<file path="src/rtl/disp_pkg.sv">
// Shared types and constants for the display-source scheduler.
// The state enum doubles as the src output encoding.
package disp_pkg;

   typedef enum logic [1:0] {
      StGreet = 2'd0,
      StIdle  = 2'd1,
      StLive  = 2'd2,
      StPlay  = 2'd3
   } disp_state_e;

   localparam logic [7:0]  BLANK_CODE_DEF  = 8'hFF;
   localparam int unsigned GREET_BEATS_DEF = 8;
   localparam int unsigned HOLD_BEATS_DEF  = 4;

   // Number of bits needed to hold the value max_cnt.
   function automatic int unsigned cnt_width(input int unsigned max_cnt);
      int unsigned w;
      w = 1;
      while ((max_cnt >> w) != 0) w++;
      return w;
   endfunction

   localparam int unsigned CNT_W = cnt_width((GREET_BEATS_DEF > HOLD_BEATS_DEF) ?
                                             GREET_BEATS_DEF : HOLD_BEATS_DEF);

endpackage

</file>
<file path="src/rtl/beat_edge_cnt.sv">
// Beat strobe rising-edge detector with a clearable up-counter and a
// terminal-count flag raised on the edge that reaches i_term.
module beat_edge_cnt #(
   parameter int unsigned CNT_W = 4
) (
   input  logic             i_clk,
   input  logic             i_rst_n,
   input  logic             i_beat,
   input  logic             i_en,
   input  logic             i_clr,
   input  logic [CNT_W-1:0] i_term,
   output logic             o_hit
);

   logic             r_beat_q;
   logic [CNT_W-1:0] r_cnt;
   logic             w_be;

   assign w_be  = i_beat & ~r_beat_q;
   assign o_hit = w_be & i_en & ((r_cnt + CNT_W'(1)) == i_term);

   always_ff @(posedge i_clk) begin
      if (!i_rst_n) begin
         r_beat_q <= 1'b0;
         r_cnt    <= '0;
      end else begin
         r_beat_q <= i_beat;
         // Clear wins over a coincident beat edge.
         if (i_clr) begin
            r_cnt <= '0;
         end else if (w_be && i_en) begin
            r_cnt <= r_cnt + CNT_W'(1);
         end
      end
   end

endmodule

</file>
<file path="src/rtl/disp_src_sched.sv">
// Display-source scheduler: greeting after reset, then live key > autoplay > blank.
// Define GREET_SKIP_EN to let a key press abort the greeting.
module disp_src_sched
   import disp_pkg::*;
#(
   parameter int unsigned GREET_BEATS = GREET_BEATS_DEF,
   parameter int unsigned HOLD_BEATS  = HOLD_BEATS_DEF,
   parameter logic [7:0]  BLANK_CODE  = BLANK_CODE_DEF
) (
   input  logic       i_clk,
   input  logic       i_rst_n,
   input  logic       i_beat,
   input  logic [7:0] i_greet_data,
   input  logic [7:0] i_tone_data,
   input  logic       i_tone_valid,
   input  logic [7:0] i_play_data,
   input  logic       i_play_req,
   output logic       o_play_gnt,
   output logic [7:0] o_data,
   output logic [1:0] o_src,
   output logic       o_greet_done
);

   disp_state_e      r_state;
   logic [7:0]       r_tone;
   logic [7:0]       r_data;
   logic [1:0]       r_src;
   logic             r_play_gnt;
   logic             r_greet_done;

   logic             w_hit;
   logic             w_skip;
   logic             w_greet_exit;
   logic             w_live_exit;
   logic             w_cnt_en;
   logic             w_cnt_clr;
   logic [CNT_W-1:0] w_term;

`ifdef GREET_SKIP_EN
   assign w_skip = i_tone_valid;
`else
   assign w_skip = 1'b0;
`endif

   assign w_greet_exit = w_skip | w_hit;
   assign w_live_exit  = !i_tone_valid && ((HOLD_BEATS == 0) || w_hit);
   assign w_term       = (r_state == StGreet) ? CNT_W'(GREET_BEATS) : CNT_W'(HOLD_BEATS);

   // Count only greeting beats and post-release hold beats; clear on every exit.
   assign w_cnt_en  = (r_state == StGreet) || ((r_state == StLive) && !i_tone_valid);
   assign w_cnt_clr = ((r_state == StGreet) && w_greet_exit) ||
                      ((r_state == StLive) && (i_tone_valid || w_live_exit)) ||
                      (r_state == StIdle) || (r_state == StPlay);

   beat_edge_cnt #(
      .CNT_W (CNT_W)
   ) u_beat_edge_cnt (
      .i_clk   (i_clk),
      .i_rst_n (i_rst_n),
      .i_beat  (i_beat),
      .i_en    (w_cnt_en),
      .i_clr   (w_cnt_clr),
      .i_term  (w_term),
      .o_hit   (w_hit)
   );

   always_ff @(posedge i_clk) begin
      if (!i_rst_n) begin
         r_state      <= StGreet;
         r_tone       <= BLANK_CODE;
         r_data       <= BLANK_CODE;
         r_src        <= StGreet;
         r_play_gnt   <= 1'b0;
         r_greet_done <= 1'b0;
      end else begin
         if (i_tone_valid) begin
            r_tone <= i_tone_data;
         end

         // Outputs follow the state as it was before this edge.
         r_src      <= r_state;
         r_play_gnt <= (r_state == StPlay);
         case (r_state)
            StGreet: r_data <= i_greet_data;
            StLive:  r_data <= r_tone;
            StPlay:  r_data <= i_play_data;
            default: r_data <= BLANK_CODE;
         endcase

         case (r_state)
            StGreet: begin
               if (w_skip) begin
                  r_state      <= StLive;
                  r_greet_done <= 1'b1;
               end else if (w_hit) begin
                  r_state      <= StIdle;
                  r_greet_done <= 1'b1;
               end
            end
            StIdle: begin
               if (i_tone_valid) begin
                  r_state <= StLive;
               end else if (i_play_req) begin
                  r_state <= StPlay;
               end
            end
            StLive: begin
               if (w_live_exit) begin
                  r_state <= StIdle;
               end
            end
            StPlay: begin
               if (i_tone_valid) begin
                  r_state <= StLive;
               end else if (!i_play_req) begin
                  r_state <= StIdle;
               end
            end
            default: r_state <= StIdle;
         endcase
      end
   end

   assign o_data       = r_data;
   assign o_src        = r_src;
   assign o_play_gnt   = r_play_gnt;
   assign o_greet_done = r_greet_done;

endmodule

</file>
<file path="config.mk">
export PLATFORM = ihp-sg13g2
export DESIGN_NAME = disp_src_sched
export DESIGN_NICKNAME = d
export VERILOG_FILES = /design/src/rtl/disp_pkg.sv /design/src/rtl/beat_edge_cnt.sv /design/src/rtl/disp_src_sched.sv
export SDC_FILE = /design/constraint.sdc
export NUM_CORES = 1
export LEC_CHECK = 0
export BUFFER_PORTS_ARGS = -buffer_cell sg13g2_buf_2
export CAP_MARGIN = 5
export CELL_PAD_IN_SITES_DETAIL_PLACEMENT = 0
export CELL_PAD_IN_SITES_GLOBAL_PLACEMENT = 2
export CORE_ASPECT_RATIO = 0.6
export CORE_UTILIZATION = 31
export CTS_BUF_LIST = sg13g2_buf_8
export DETAILED_ROUTE_END_ITERATION = 16
export HOLD_SLACK_MARGIN = 0.03
export PLACE_DENSITY_LB_ADDON = 0.1
export SLEW_MARGIN = 0
export SYNTH_ARGS = -nofsm -noshare
export SYNTH_HDL_FRONTEND = slang
export SYNTH_HIERARCHICAL = 1
export SYNTH_SLANG_ARGS = --single-unit
</file>
<file path="constraint.sdc">
create_clock -name i_clk -period 1.2 [get_ports i_clk]
set_input_delay 0.12 -clock i_clk [delete_from_list [all_inputs] [get_ports i_clk]]
set_output_delay 0.12 -clock i_clk [all_outputs]
set_load 0.03 [all_outputs]
</file>
Yosys cells after proc, flatten, opt, wreduce, memory -nomap -nowiden --
Cells that the tools add are included.
Storage, ports and cells: output and inout bits 12, register bits after elaboration 27
Cells by class: reduce and logical (&&, ||, !) cells 15, $add $sub $neg 1, multiplexer cells 9, equality and inequality tests 8, bitwise gates (word level) 5
Operators with widths (number):
- $pmux 8 s3 | 1
- $mux 2 | 6
- $pmux 2 s4 | 1
- $ne 3x3->1 const B | 2
- $logic_and 1x1->1 | 5
- $logic_or 1x1->1 | 5
- $add 4x1->4 const B | 1
- $eq 2x2->1 const B | 2
- $eq 4x4->1 | 1
- $mux 4 | 1
- $ne 2x2->1 const B | 2
- $reduce_and 4->1 | 1
- $and 1x1->1 | 3
- $eq 2x1->1 const B | 1
- $logic_not 2->1 | 1
- $not 1->1 | 2
- $reduce_and 2->1 | 1
- $reduce_or 2->1 | 1
- $logic_not 1->1 | 1

Depth between registers and ports, before layout --
Gate-level depths: netlist of the first run.
word-level depth 12, mapped depth 9, mapped depth without buffers 9

Modules after synthesis --
The synthesis of the first run kept the hierarchy.
By module, submodules not included:
- disp_src_sched | seq. area each 1077.8 um2, cells each 102, area each 1794.1 um2, instances 1
- beat_edge_cnt | seq. area each 244.9 um2, cells each 35, area each 549.7 um2, instances 1

Least setup slack after synthesis of the first run --
OpenSTA, ideal clock, no wires.
path type flip-flop to flip-flop, start point register r_state[0], end point register u_beat_edge_cnt.r_cnt[0], arrival time 1.141 ns, stages on the path, launching flop included 10, path slack -0.061 ns, path through dfrbpq_1 -> or2_2 -> inv_4 -> xor2_1 -> nor4_1 -> a221oi_1 -> nor3_1 -> nand2b_1 -> nand2b_1 -> nor2_1
Between the ends: elaborated cells on any way between the ends 19, classes of those cells 4 x eq/ne; 1 x mux; 2 x bitwise; 12 x reduce/logical
RTL lines:
- from (decl) | line disp_src_sched.sv:24 | disp_state_e r_state;
- from (signal assigned) | line disp_src_sched.sv:69 | r_state <= StGreet;
- from (signal assigned) | line disp_src_sched.sv:93 | r_state <= StLive;
- from (signal assigned) | line disp_src_sched.sv:96 | r_state <= StIdle;
- $logic_not 2->1 (*) | line disp_src_sched.sv:47 | assign w_term = (r_state == StGreet) ? CNT_W'(GREET_BEATS) : CNT_W'(HOLD_BEATS);
- $mux 4 (*) | line disp_src_sched.sv:47
- net w_term[2] | line disp_src_sched.sv:37 | logic [CNT_W-1:0] w_term;
- $eq 4x4->1 (*) | line beat_edge_cnt.sv:20 | assign o_hit = w_be & i_en & ((r_cnt + CNT_W'(1)) == i_term);
- $and 1x1->1 (*) | line beat_edge_cnt.sv:20
- net w_greet_exit | line disp_src_sched.sv:33 | logic w_greet_exit;
- $logic_and 1x1->1 | line disp_src_sched.sv:46 | assign w_live_exit = !i_tone_valid && ((HOLD_BEATS == 0) || w_hit);
- $logic_or 1x1->1 | line disp_src_sched.sv:52 | ((r_state == StLive) && (i_tone_valid || w_live_exit)) ||
- $logic_and 1x1->1 | line disp_src_sched.sv:52
- $logic_or 1x1->1 (*) | line disp_src_sched.sv:51 | assign w_cnt_clr = ((r_state == StGreet) && w_greet_exit) ||
- $logic_or 1x1->1 (*) | line disp_src_sched.sv:52
- $logic_or 1x1->1 (*) | line disp_src_sched.sv:53 | (r_state == StIdle) || (r_state == StPlay);
- net w_cnt_clr | line disp_src_sched.sv:36 | logic w_cnt_clr;
- $reduce_or 2->1 (no source line) (*)
- to (signal assigned) | line beat_edge_cnt.sv:32 | r_cnt <= r_cnt + CNT_W'(1);
- to (decl) | line beat_edge_cnt.sv:16 | logic [CNT_W-1:0] r_cnt;
The timed path passes the listed nets; every way through them passes the cells marked *. A chain may end at the register's enable or synchronous reset.

Final worst setup path of the first run --
start point register r_state[0], end point register u_beat_edge_cnt.r_cnt[3]
The elaborated chain is that of the path after synthesis.

==> results of run 1 <==
==> worst max-delay path, cell delays in order, from the launching register on <==
cell	delay, ns
dfrbpq_2	0.18
or2_2	0.15
inv_4	0.03
xor2_1	0.16
nor2_1	0.06
a221oi_1	0.17
nor3_2	0.06
nand2b_1	0.08
nand2b_2	0.15
nor2_1	0.07
==> metal layers <==
layer   track usage, %  vias up
Metal1               -      616
Metal2            9.56      486
Metal3            8.79        8
Metal4               0        0
Metal5               0        -
==> cell type report <==
| type | instances | area, um2 |
|---|---|---|
| clock inverter | 3 | 16.3 |
| clock buffer | 5 | 118 |
| multi-input combinational | 96 | 936 |
| inverter | 5 | 32.7 |
| tie | 30 | 218 |
| sequential | 27 | 1320 |
| fill | 473 | 4050 |
| timing repair buffer | 58 | 495 |
==> placed cells by master, fill, tap and decap left out, types with 4 or more instances in the layout <==
cell type and count:
buf_2 41, tiehi 27, dfrbpq_1 26, nor2b_1 17, nand2_1 17, buf_1 17
a21oi_1 12, a22oi_1 9, nand3_1 8, nor2_1 8, inv_1 7, buf_8 5
xnor2_1 5, and2_1 4
==> through the flow <==
| step | total power, mW | TNS (ns) | instances | util [%] |
|---|---|---|---|---|
| 6_report | 1.91 | -0.194 | 224 | 43.7 |
| 5_1_grt | 1.99 | -0.888 | 224 | 43.7 |
| 4_1_cts | 1.93 | -0.306 | 224 | 43.4 |
| 3_5_place_dp | 1.39 | -0.301 | 213 | 41.2 |
| 3_3_place_gp | 1.39 | 0 | 213 | 41.2 |
| 2_1_floorplan | 1.33 | 0 | 164 | - |
==> cell families (layout without fill, tap and decap cells) <==
group | after synthesis | count (layout) | share of synthesized area [%]
and+or+nand+nor | 65 | 65 | 24.0
DFF | 27 | 27 | 56.4
AOI/OAI and AO/OA | 24 | 24 | 10.4
buffers and inverters | 11 | 71 | 3.87
xor gates and xnor gates | 7 | 7 | 4.33
other | 3 | 30 | 0.929
==> state kept, by name, indices dropped and copies added (netlist names) <==
name	count
o_play_gnt	1
u_beat_edge_cnt/r_cnt	4
o_greet_done	1
o_src	2
o_data	8
u_beat_edge_cnt/r_beat_q	1
r_state	2
r_tone	8
==> power breakdown <==
| group | internal (mW) | switching [mW] | total (mW) |
|---|---|---|---|
| logic | 0.0683 | 0.0781 | 0.147 |
| registers | 1.22 | 0.0135 | 1.23 |
| clock network | 0.315 | 0.217 | 0.533 |
| total | 1.60 | 0.308 | 1.91 |
==> worst min path at each step <==
stage                                          end  slack, ns  depth (start not counted)
6_report       u_beat_edge_cnt/r_beat_q$_SDFF_PN0_       0.13                          2
4_1_cts        u_beat_edge_cnt/r_beat_q$_SDFF_PN0_       0.13                          2
3_3_place_gp   u_beat_edge_cnt/r_beat_q$_SDFF_PN0_       0.28                          2
2_1_floorplan  u_beat_edge_cnt/r_beat_q$_SDFF_PN0_       0.21                          1
5_1_grt        u_beat_edge_cnt/r_beat_q$_SDFF_PN0_       0.13                          2
3_5_place_dp   u_beat_edge_cnt/r_beat_q$_SDFF_PN0_       0.28                          2
==> synth_stat cells, drive strengths merged, types with 2 or more instances <==
cell type	instances
dfrbpq	27
xor2	2
xnor2	5
nand2	18
tiehi	2
a22oi	9
buf	6
nand3	8
inv	5
nor3	3
nor2b	18
a21oi	13
and2	4
nor2	9
nand2b	2
==> repair_timing <==
item,in CTS,in global routing
resized for setup,0,4
setup endpoints to repair,4,7
pin swaps,5,5
setup buffers,3,0
==> results.yml, run 1 <==
outcome:
  status: "complete, but fails checks"
  violations: "setup timing"
route:
  wl_metal4_um: 24
  finalWirelength_um: 4810
  vias: 1110
  dr_wl_metal3_um: 2580
  vias_per_cell: 4.96
  firstDrtPassIters: 2
  antenna_left: 0
  drc: 0
  top_layer_used: "Metal4"
  routedWlPerCell_um: 21.5
  drtIter0Drc: 37
  metal2_length_um: 2210
floorplanning:
  pin_count: 41
  die_h_um: 102
  dieWidth_um: 147
  start_util_pct: 32.6
  rows: 17
  dieArea_mm2: 0.0151
  core_area_mm2: 0.00719
  taps: 0
synth:
  ys.warnings.count: 4
  mappedNetlistArea_mm2: 0.00234
  synth_area_leaders: "dfrbpq_1, nor2b_1, nand2_1"
  yosysTopAreaCell: "dfrbpq_1"
  yosys_register_bits: 27
  syn_avg_cell_area_um2: 17.1
  syn_inst: 137
  synth.distinct_cells: 28
  ys.flop_type: "dfrbpq_1"
  yosysTopAreaCellShare_pct: 56.4
  synth_seq_area_share_pct: 56.4
timing:
  tightest_slew_ns: 0.174
  finalHoldViolations: 0
  timing.hold.ws_ns: 0.133
  max_freq_mhz: 806
  drv_slew: 0
  setup_slack_ns: -0.0401
  fin_crit_sh_pct: 103
  fin_skew_ns: 0.00425
  relSlewSlack_pct: 93.1
  finalSetupViolCount: 6
  finalCriticalPeriod_ns: 1.24
  grt_setup_unrepaired: "true"
  drv_fanout: 0
final_layout:
  final_nets: 252
  postLayoutCellArea_mm2: 0.00314
  diodes: 0
  drive_gt1_share_pct: 25.4
  areaGrowthSynthToFinish_pct: 34.0
placed_design:
  dp_slack_ns: -0.0792
  port_buffers: 40
  dpl.hpwl_um: 4020
  place_congestion: 0.478
  placed_cell_area_mm2: 0.00296
clock_network:
  cts_tree: "done"
  clkSlewWorstSetupHoldPaths_ns: 0.03
  cts_buffer_depth: 2
  cts_sinks: 27
  cts_hold_buf: 0
  htreeDepth: 2
  clock_latency_ns: 0.15
  cts-root-buf: "buf_8"
  cts_buffers: 5
worst_setup_path:
  crit_arrival_ns: 1.26
  reg2reg_from: "r_state[0]$_SDFFE_PN0P_"
  required_ns: 1.22
  worstSetupStartpoint: "r_state[0]$_SDFFE_PN0P_"
  reg2reg_slack_ns: -0.04
  end_kind: "flip-flop"
  startpoint_type: "flip-flop"
  critPathMaxFanout: 4
  r2r-end: "u_beat_edge_cnt/r_cnt[3]$_SDFFE_PP0P_"
  criticalPathCategory: "reg -> reg"
  crit_path_end: "u_beat_edge_cnt/r_cnt[3]$_SDFFE_PP0P_"
  r2r_cells: 9
global_route:
  antenna_found_initial: 0
  grt_max_degree: 9
  grt_pass1_wl_um: 7650
  grt_use_total_pct: 4.58
  globalRoute.totalOverflow: 0
  grt_pass1_vias: 1250
job:
  cap_viol_max_count: 0
power:
  power_density_mw_per_mm2: 609
  p_leak_nw: 262
  vdd_drop_max_mv: 4.56
worst_hold_path:
  worstHoldStart: "i_beat"
  hold_class: "in -> reg"
No activity file was read; power rests on OpenSTA's default activity.
==> inputs of run 2 (changes only) <==
- MAX_ROUTING_LAYER: unset -> Metal4
- PLACE_DENSITY: unset -> 0.78
- PLACE_DENSITY_LB_ADDON: 0.1 -> unset
==> run 2 against run 1 <==
The flow still finishes with violations (setup timing); combinational power about the same; sequential cell count unchanged; count of clock-buffer cells in the layout unchanged; non-clock buffer count increased by 1; sequential share of layout area about the same; critical path depth unchanged; register-to-register slack about the same; worst hold slack improved by 0.0030 ns; clock skew decreased by 0.0030 ns; critical path type unchanged; critical endpoint is now u_beat_edge_cnt/r_cnt[1]$_SDFFE_PP0P_; largest power group unchanged; final cell count decreased by 0.45%; wire length increased by 3.5%; clock power decreased by 2%.
==> results.yml, run 2 (same netlist as run 1, synthesis figures left out) <==
worst_hold_path:
  worstHoldStart: "i_beat"
  hold_class: "in -> reg"
  whs_path_depth: 2
  hold_path_end: "u_beat_edge_cnt/r_beat_q$_SDFF_PN0_"
global_route:
  antenna_found_initial: 0
  grt_pass1_wl_um: 8010
  grt_max_degree: 9
  grt_pass1_vias: 1272
  grt_use_total_pct: 6.60
  globalRoute.totalOverflow: 0
power:
  p_leak_nw: 266
  power_density_mw_per_mm2: 606
  vdd_drop_max_mv: 5.14
floorplanning:
  dieWidth_um: 147
  core_area_mm2: 0.00719
  pin_count: 41
  rows: 17
  dieArea_mm2: 0.0151
  taps: 0
  die_h_um: 102
  start_util_pct: 32.6
worst_setup_path:
  cp_common_cell: "nor2_1"
  slowest_stage: "dfrbpq_2"
  startpoint_type: "flip-flop"
  path_cells: "or2_2 > buf_8 > xor2_1 > nor2_1 > a221oi_1 > nor3_2 > nand2b_1 > nand2b_2 > nor2_1"
  critPathMaxFanout: 4
  reg2reg_from: "r_state[0]$_SDFFE_PN0P_"
  r2r_cells: 9
  crit_buf_inv: 1
  required_ns: 1.22
  end_kind: "flip-flop"
  r2r-end: "u_beat_edge_cnt/r_cnt[1]$_SDFFE_PP0P_"
  cp_slowest_stage_delay_ns: 0.18
  crit_arrival_ns: 1.27
  reg2reg_slack_ns: -0.05
  crit_family: "simple AND/OR/NAND/NOR gates"
  criticalPathCategory: "reg -> reg"
timing:
  tightest_slew_ns: 0.207
  fin_skew_ns: 0.00125
  final.setup.tns_ns: -0.251
  relSlewSlack_pct: 91.8
  finalCriticalPeriod_ns: 1.25
  setup_slack_ns: -0.0477
  finalSetupViolCount: 6
  finalHoldViolations: 0
  drv_slew: 0
  fin_crit_sh_pct: 104
  drv_fanout: 0
  grt_setup_unrepaired: "true"
  max_freq_mhz: 801
placed_design:
  dpl.hpwl_um: 4070
  dp.cells: 212
  place_congestion: 0.598
  port_buffers: 40
final_layout:
  fillerInstances: 459
  diodes: 0
  final_nets: 253
  seqCellArea_mm2: 0.00132
  areaGrowthSynthToFinish_pct: 33.9
  layout_commonest_cell: "buf_2"
  drive_gt1_share_pct: 25.1
  final_cell_mix: "buf_2, tiehi, dfrbpq_1"
  fin_cells: 223
  multi_input_area_um2: 922
route:
  drtIter0Drc: 61
  antenna_left: 0
  vias_per_cell: 5.08
  finalWirelength_um: 4980
  routedWlPerCell_um: 22.3
  vias: 1133
  firstDrtPassIters: 4
  drc: 0
clock_network:
  cts_sinks: 27
  cts-root-buf: "buf_8"
  cts_buffers: 5
  cts_buffer_depth: 2
  clock_latency_ns: 0.14
  clkSlewWorstSetupHoldPaths_ns: 0.03
  cts_tree: "done"
  htreeDepth: 2
  cts_hold_buf: 0
job:
  cap_viol_max_count: 0
outcome:
  status: "complete, but fails checks"
  violations: "setup timing"
## run 2: changes by cell type in the layout (fill, tap and decap cells not counted), sizes merged
cell,change
inv,-2
buf,+1
## run 2: final cells by class
| type | instances | share of cell area, % |
|---|---|---|
| inverter | 5 | 1.04 |
| timing repair buffer | 59 | 16.5 |
| tie | 30 | 6.94 |
| sequential | 27 | 42.2 |
| clock inverter | 1 | 0.173 |
| multi-input combinational | 96 | 29.4 |
| clock buffer | 5 | 3.76 |
## run 2: worst reg2reg max path: cells and delay by family, from the launching register on
family                 cells  stage delay [ns]
XOR/XNOR                   1             0.10
AO/OA/AOI/OAI              1             0.16
buffers and inverters      1             0.09
flip-flops                 1             0.18
AND/OR/NAND/NOR            6             0.58
## run 2: layer usage
metal	GRT usage, %	vias to the layer above	routed length (um)
Metal2	10.5	495	2400
Metal5	-	-	0
Metal3	8.42	20	2470
Metal1	-	618	-
Metal4	0.305	0	103
## run 2: power by group
group / total (mW) / internal (mW) / switching (mW)
clock network: 0.521 / 0.310 / 0.211
registers: 1.23 / 1.22 / 0.0135
logic: 0.146 / 0.0682 / 0.0773
total: 1.90 / 1.60 / 0.302
## run 2: timing repair
item,CTS,global route
pin swaps,3,1
gates resized for setup,1,2
setup buffers,5,0
setup endpoints to repair,6,7
## run 2: worst max path at each step
| stage | from | end | slack (ns) | cells past startpoint |
|---|---|---|---|---|
| after floorplan | r_state[0]$_SDFFE_PN0P_ | u_beat_edge_cnt/r_cnt[0]$_SDFFE_PP0P_ | 0.001 | 9 |
| after global placement | r_state[1]$_SDFFE_PN0P_ | u_beat_edge_cnt/r_cnt[0]$_SDFFE_PP0P_ | 0.03 | 9 |
| after detailed placement | r_state[1]$_SDFFE_PN0P_ | u_beat_edge_cnt/r_cnt[3]$_SDFFE_PP0P_ | -0.08 | 9 |
| after CTS | r_state[0]$_SDFFE_PN0P_ | u_beat_edge_cnt/r_cnt[3]$_SDFFE_PP0P_ | -0.06 | 9 |
| after global routing | r_state[0]$_SDFFE_PN0P_ | r_state[0]$_SDFFE_PN0P_ | -0.15 | 9 |
| final | r_state[0]$_SDFFE_PN0P_ | u_beat_edge_cnt/r_cnt[1]$_SDFFE_PP0P_ | -0.05 | 9 |
## run 2: per-stage QoR
stage               power, mW  instance area, um2  utilization [%]  setup WS (ns)  hold slack, ns
global placement         1.39                2960             41.2         0.0264           0.286
floorplan                1.33                2550                -        0.00122           0.207
detailed placement       1.39                2960             41.2        -0.0838           0.288
finish                   1.90                3140             43.7        -0.0477           0.136
global route             1.97                3140             43.7         -0.145           0.133
CTS                      1.92                3130             43.6        -0.0625           0.133
==> inputs of run 3 (changes only) <==
- CORE_UTILIZATION: 31 -> 34
- CTS_CLUSTER_DIAMETER: unset -> 50
- PLACE_DENSITY: 0.78 -> 0.81
- clock period: 1.2 -> 1.15 ns (I/O delays scaled with it)
==> run 3 against run 2 <==
The flow still finishes with violations (setup timing); largest power group unchanged; final cell count increased by 2.2%; clock power rose by 8.6%; wire length is 1.2% higher; first-iteration DRC count fell by 13%; global-route usage rose by 0.61 points; largest cell class unchanged.
==> results.yml, run 3 (same netlist as run 1, synthesis figures left out) <==
timing:
  setup_slack_ns: -0.140
  fin_crit_sh_pct: 112
  timing.hold.ws_ns: 0.128
  finalCriticalPeriod_ns: 1.29
  finalHoldViolations: 0
  grt_setup_unrepaired: "true"
  max_freq_mhz: 775
  finalSetupViolCount: 7
  fin_skew_ns: 0.00189
  drv_slew: 0
  drv_fanout: 0
  tightest_slew_ns: 0.181
  relSlewSlack_pct: 92.8
floorplanning:
  rows: 16
  pin_count: 41
  taps: 0
  start_util_pct: 36.4
  core_area_mm2: 0.00644
  die_h_um: 99.3
  dieArea_mm2: 0.0141
  dieWidth_um: 142
route:
  finalWirelength_um: 5040
  vias: 1134
  vias_per_cell: 4.97
  firstDrtPassIters: 6
  drc: 0
  antenna_left: 0
  drtIter0Drc: 53
  routedWlPerCell_um: 22.1
final_layout:
  final_cell_mix: "buf_2, tiehi, dfrbpq_1"
  layout_commonest_cell: "buf_2"
  diodes: 0
  fin_cells: 228
  drive_gt1_share_pct: 25.0
  areaGrowthSynthToFinish_pct: 35.4
  fillerInstances: 405
  seqCellArea_mm2: 0.00132
  final_nets: 256
  postLayoutCellArea_mm2: 0.00318
  multi_input_area_um2: 925
worst_setup_path:
  reg2reg_from: "r_state[1]$_SDFFE_PN0P_"
  cp_common_cell: "nor2_1"
  required_ns: 1.17
  startpoint_type: "flip-flop"
  cp_slowest_stage_delay_ns: 0.18
  critPathMaxFanout: 4
  crit_arrival_ns: 1.31
  worstSetupStartpoint: "r_state[1]$_SDFFE_PN0P_"
  end_kind: "flip-flop"
  path_cells: "or2_2 > inv_4 > xor2_1 > nor2_1 > a221oi_1 > nor3_2 > nand2b_1 > nand2b_2 > nor2_1"
  criticalPathCategory: "reg -> reg"
  slowest_stage: "a221oi_1"
job:
  cap_viol_max_count: 0
clock_network:
  cts_tree: "done"
  cts-root-buf: "buf_8"
  htreeDepth: 2
  cts_sinks: 27
  clkSlewWorstSetupHoldPaths_ns: 0.03
  clock_latency_ns: 0.15
  cts_buffer_depth: 2
  cts_hold_buf: 0
  cts_buffers: 5
global_route:
  grt_pass1_vias: 1292
  antenna_found_initial: 0
  grt_use_total_pct: 7.22
  grt_max_degree: 9
  globalRoute.totalOverflow: 0
  grt_pass1_wl_um: 7930
power:
  vdd_drop_max_mv: 8.08
  power_density_mw_per_mm2: 632
  p_leak_nw: 216
worst_hold_path:
  worstHoldStart: "i_beat"
  hold_class: "in -> reg"
placed_design:
  dp.cells: 214
  dpl.hpwl_um: 4060
  port_buffers: 40
  placed_cell_area_mm2: 0.00297
  place_congestion: 0.600
outcome:
  status: "complete, but fails checks"
  violations: "setup timing"
==> run 3: cell types whose count changed in the layout (fill, tap and decap cells not counted) <==
cell	change
nor2_2	+1
inv_1	+2
buf_1	+3
nor2_1	-1
==> run 3: path summary, 6_finish.rpt <==
kind / to / slack (ns) / depth (start not counted)
worst max-delay path: u_beat_edge_cnt/r_cnt[0]$_SDFFE_PP0P_ / -0.14 / 9
worst min-delay path: u_beat_edge_cnt/r_beat_q$_SDFF_PN0_ / 0.13 / 2
worst max register to register: u_beat_edge_cnt/r_cnt[0]$_SDFFE_PP0P_ / -0.14 / 9
worst min register to register: o_greet_done$_SDFFE_PN0P_ / 0.29 / 2
==> run 3: repair_timing <==
action	4_1_cts	5_1_grt
setup endpoints to repair	7	7
hold endpoints to repair	0	0
setup buffers	4	2
pin swaps	4	2
resized for setup	1	4
==> run 3: per-stage QoR <==
stage | power, mW | util (%) | TNS, ns | worst slack [ns]
CTS | 2.02 | 48.6 | -0.487 | -0.0993
floorplan | 1.38 | - | -0.195 | -0.0488
global placement | 1.45 | 46.1 | -0.156 | -0.0400
detailed placement | 1.45 | 46.1 | -0.465 | -0.120
global route | 2.08 | 49.3 | -1.37 | -0.222
finish | 2.01 | 49.3 | -0.810 | -0.140
==> run 3: where the power goes <==
part           switching [mW]  internal [mW]
registers              0.0139           1.27
clock network           0.236          0.329
logic                  0.0825         0.0713
total                   0.333           1.67
==> run 3: cell type report <==
class | count | area share (%)
tie | 30 | 6.86
multi-input combinational | 96 | 29.1
clock buffer | 5 | 3.71
sequential | 27 | 41.7
inverter | 5 | 1.03
timing repair buffer | 62 | 17.0
clock inverter | 3 | 0.514
==> run 3: worst max-delay path: cells and delay by family (launching register included) <==
family | cells | cell delay, ns
flip-flops | 1 | 0.17
AND/OR/NAND/NOR | 6 | 0.62
buffers and inverters | 1 | 0.03
XOR/XNOR | 1 | 0.15
AO/OA/AOI/OAI | 1 | 0.18
==> run 3: layer usage <==
layer	up-vias	GRT usage [%]	wire [um]
Metal2	496	12.0	2500
Metal4	0	0	22
Metal1	628	-	-
Metal3	10	9.03	2520
Metal5	-	-	0
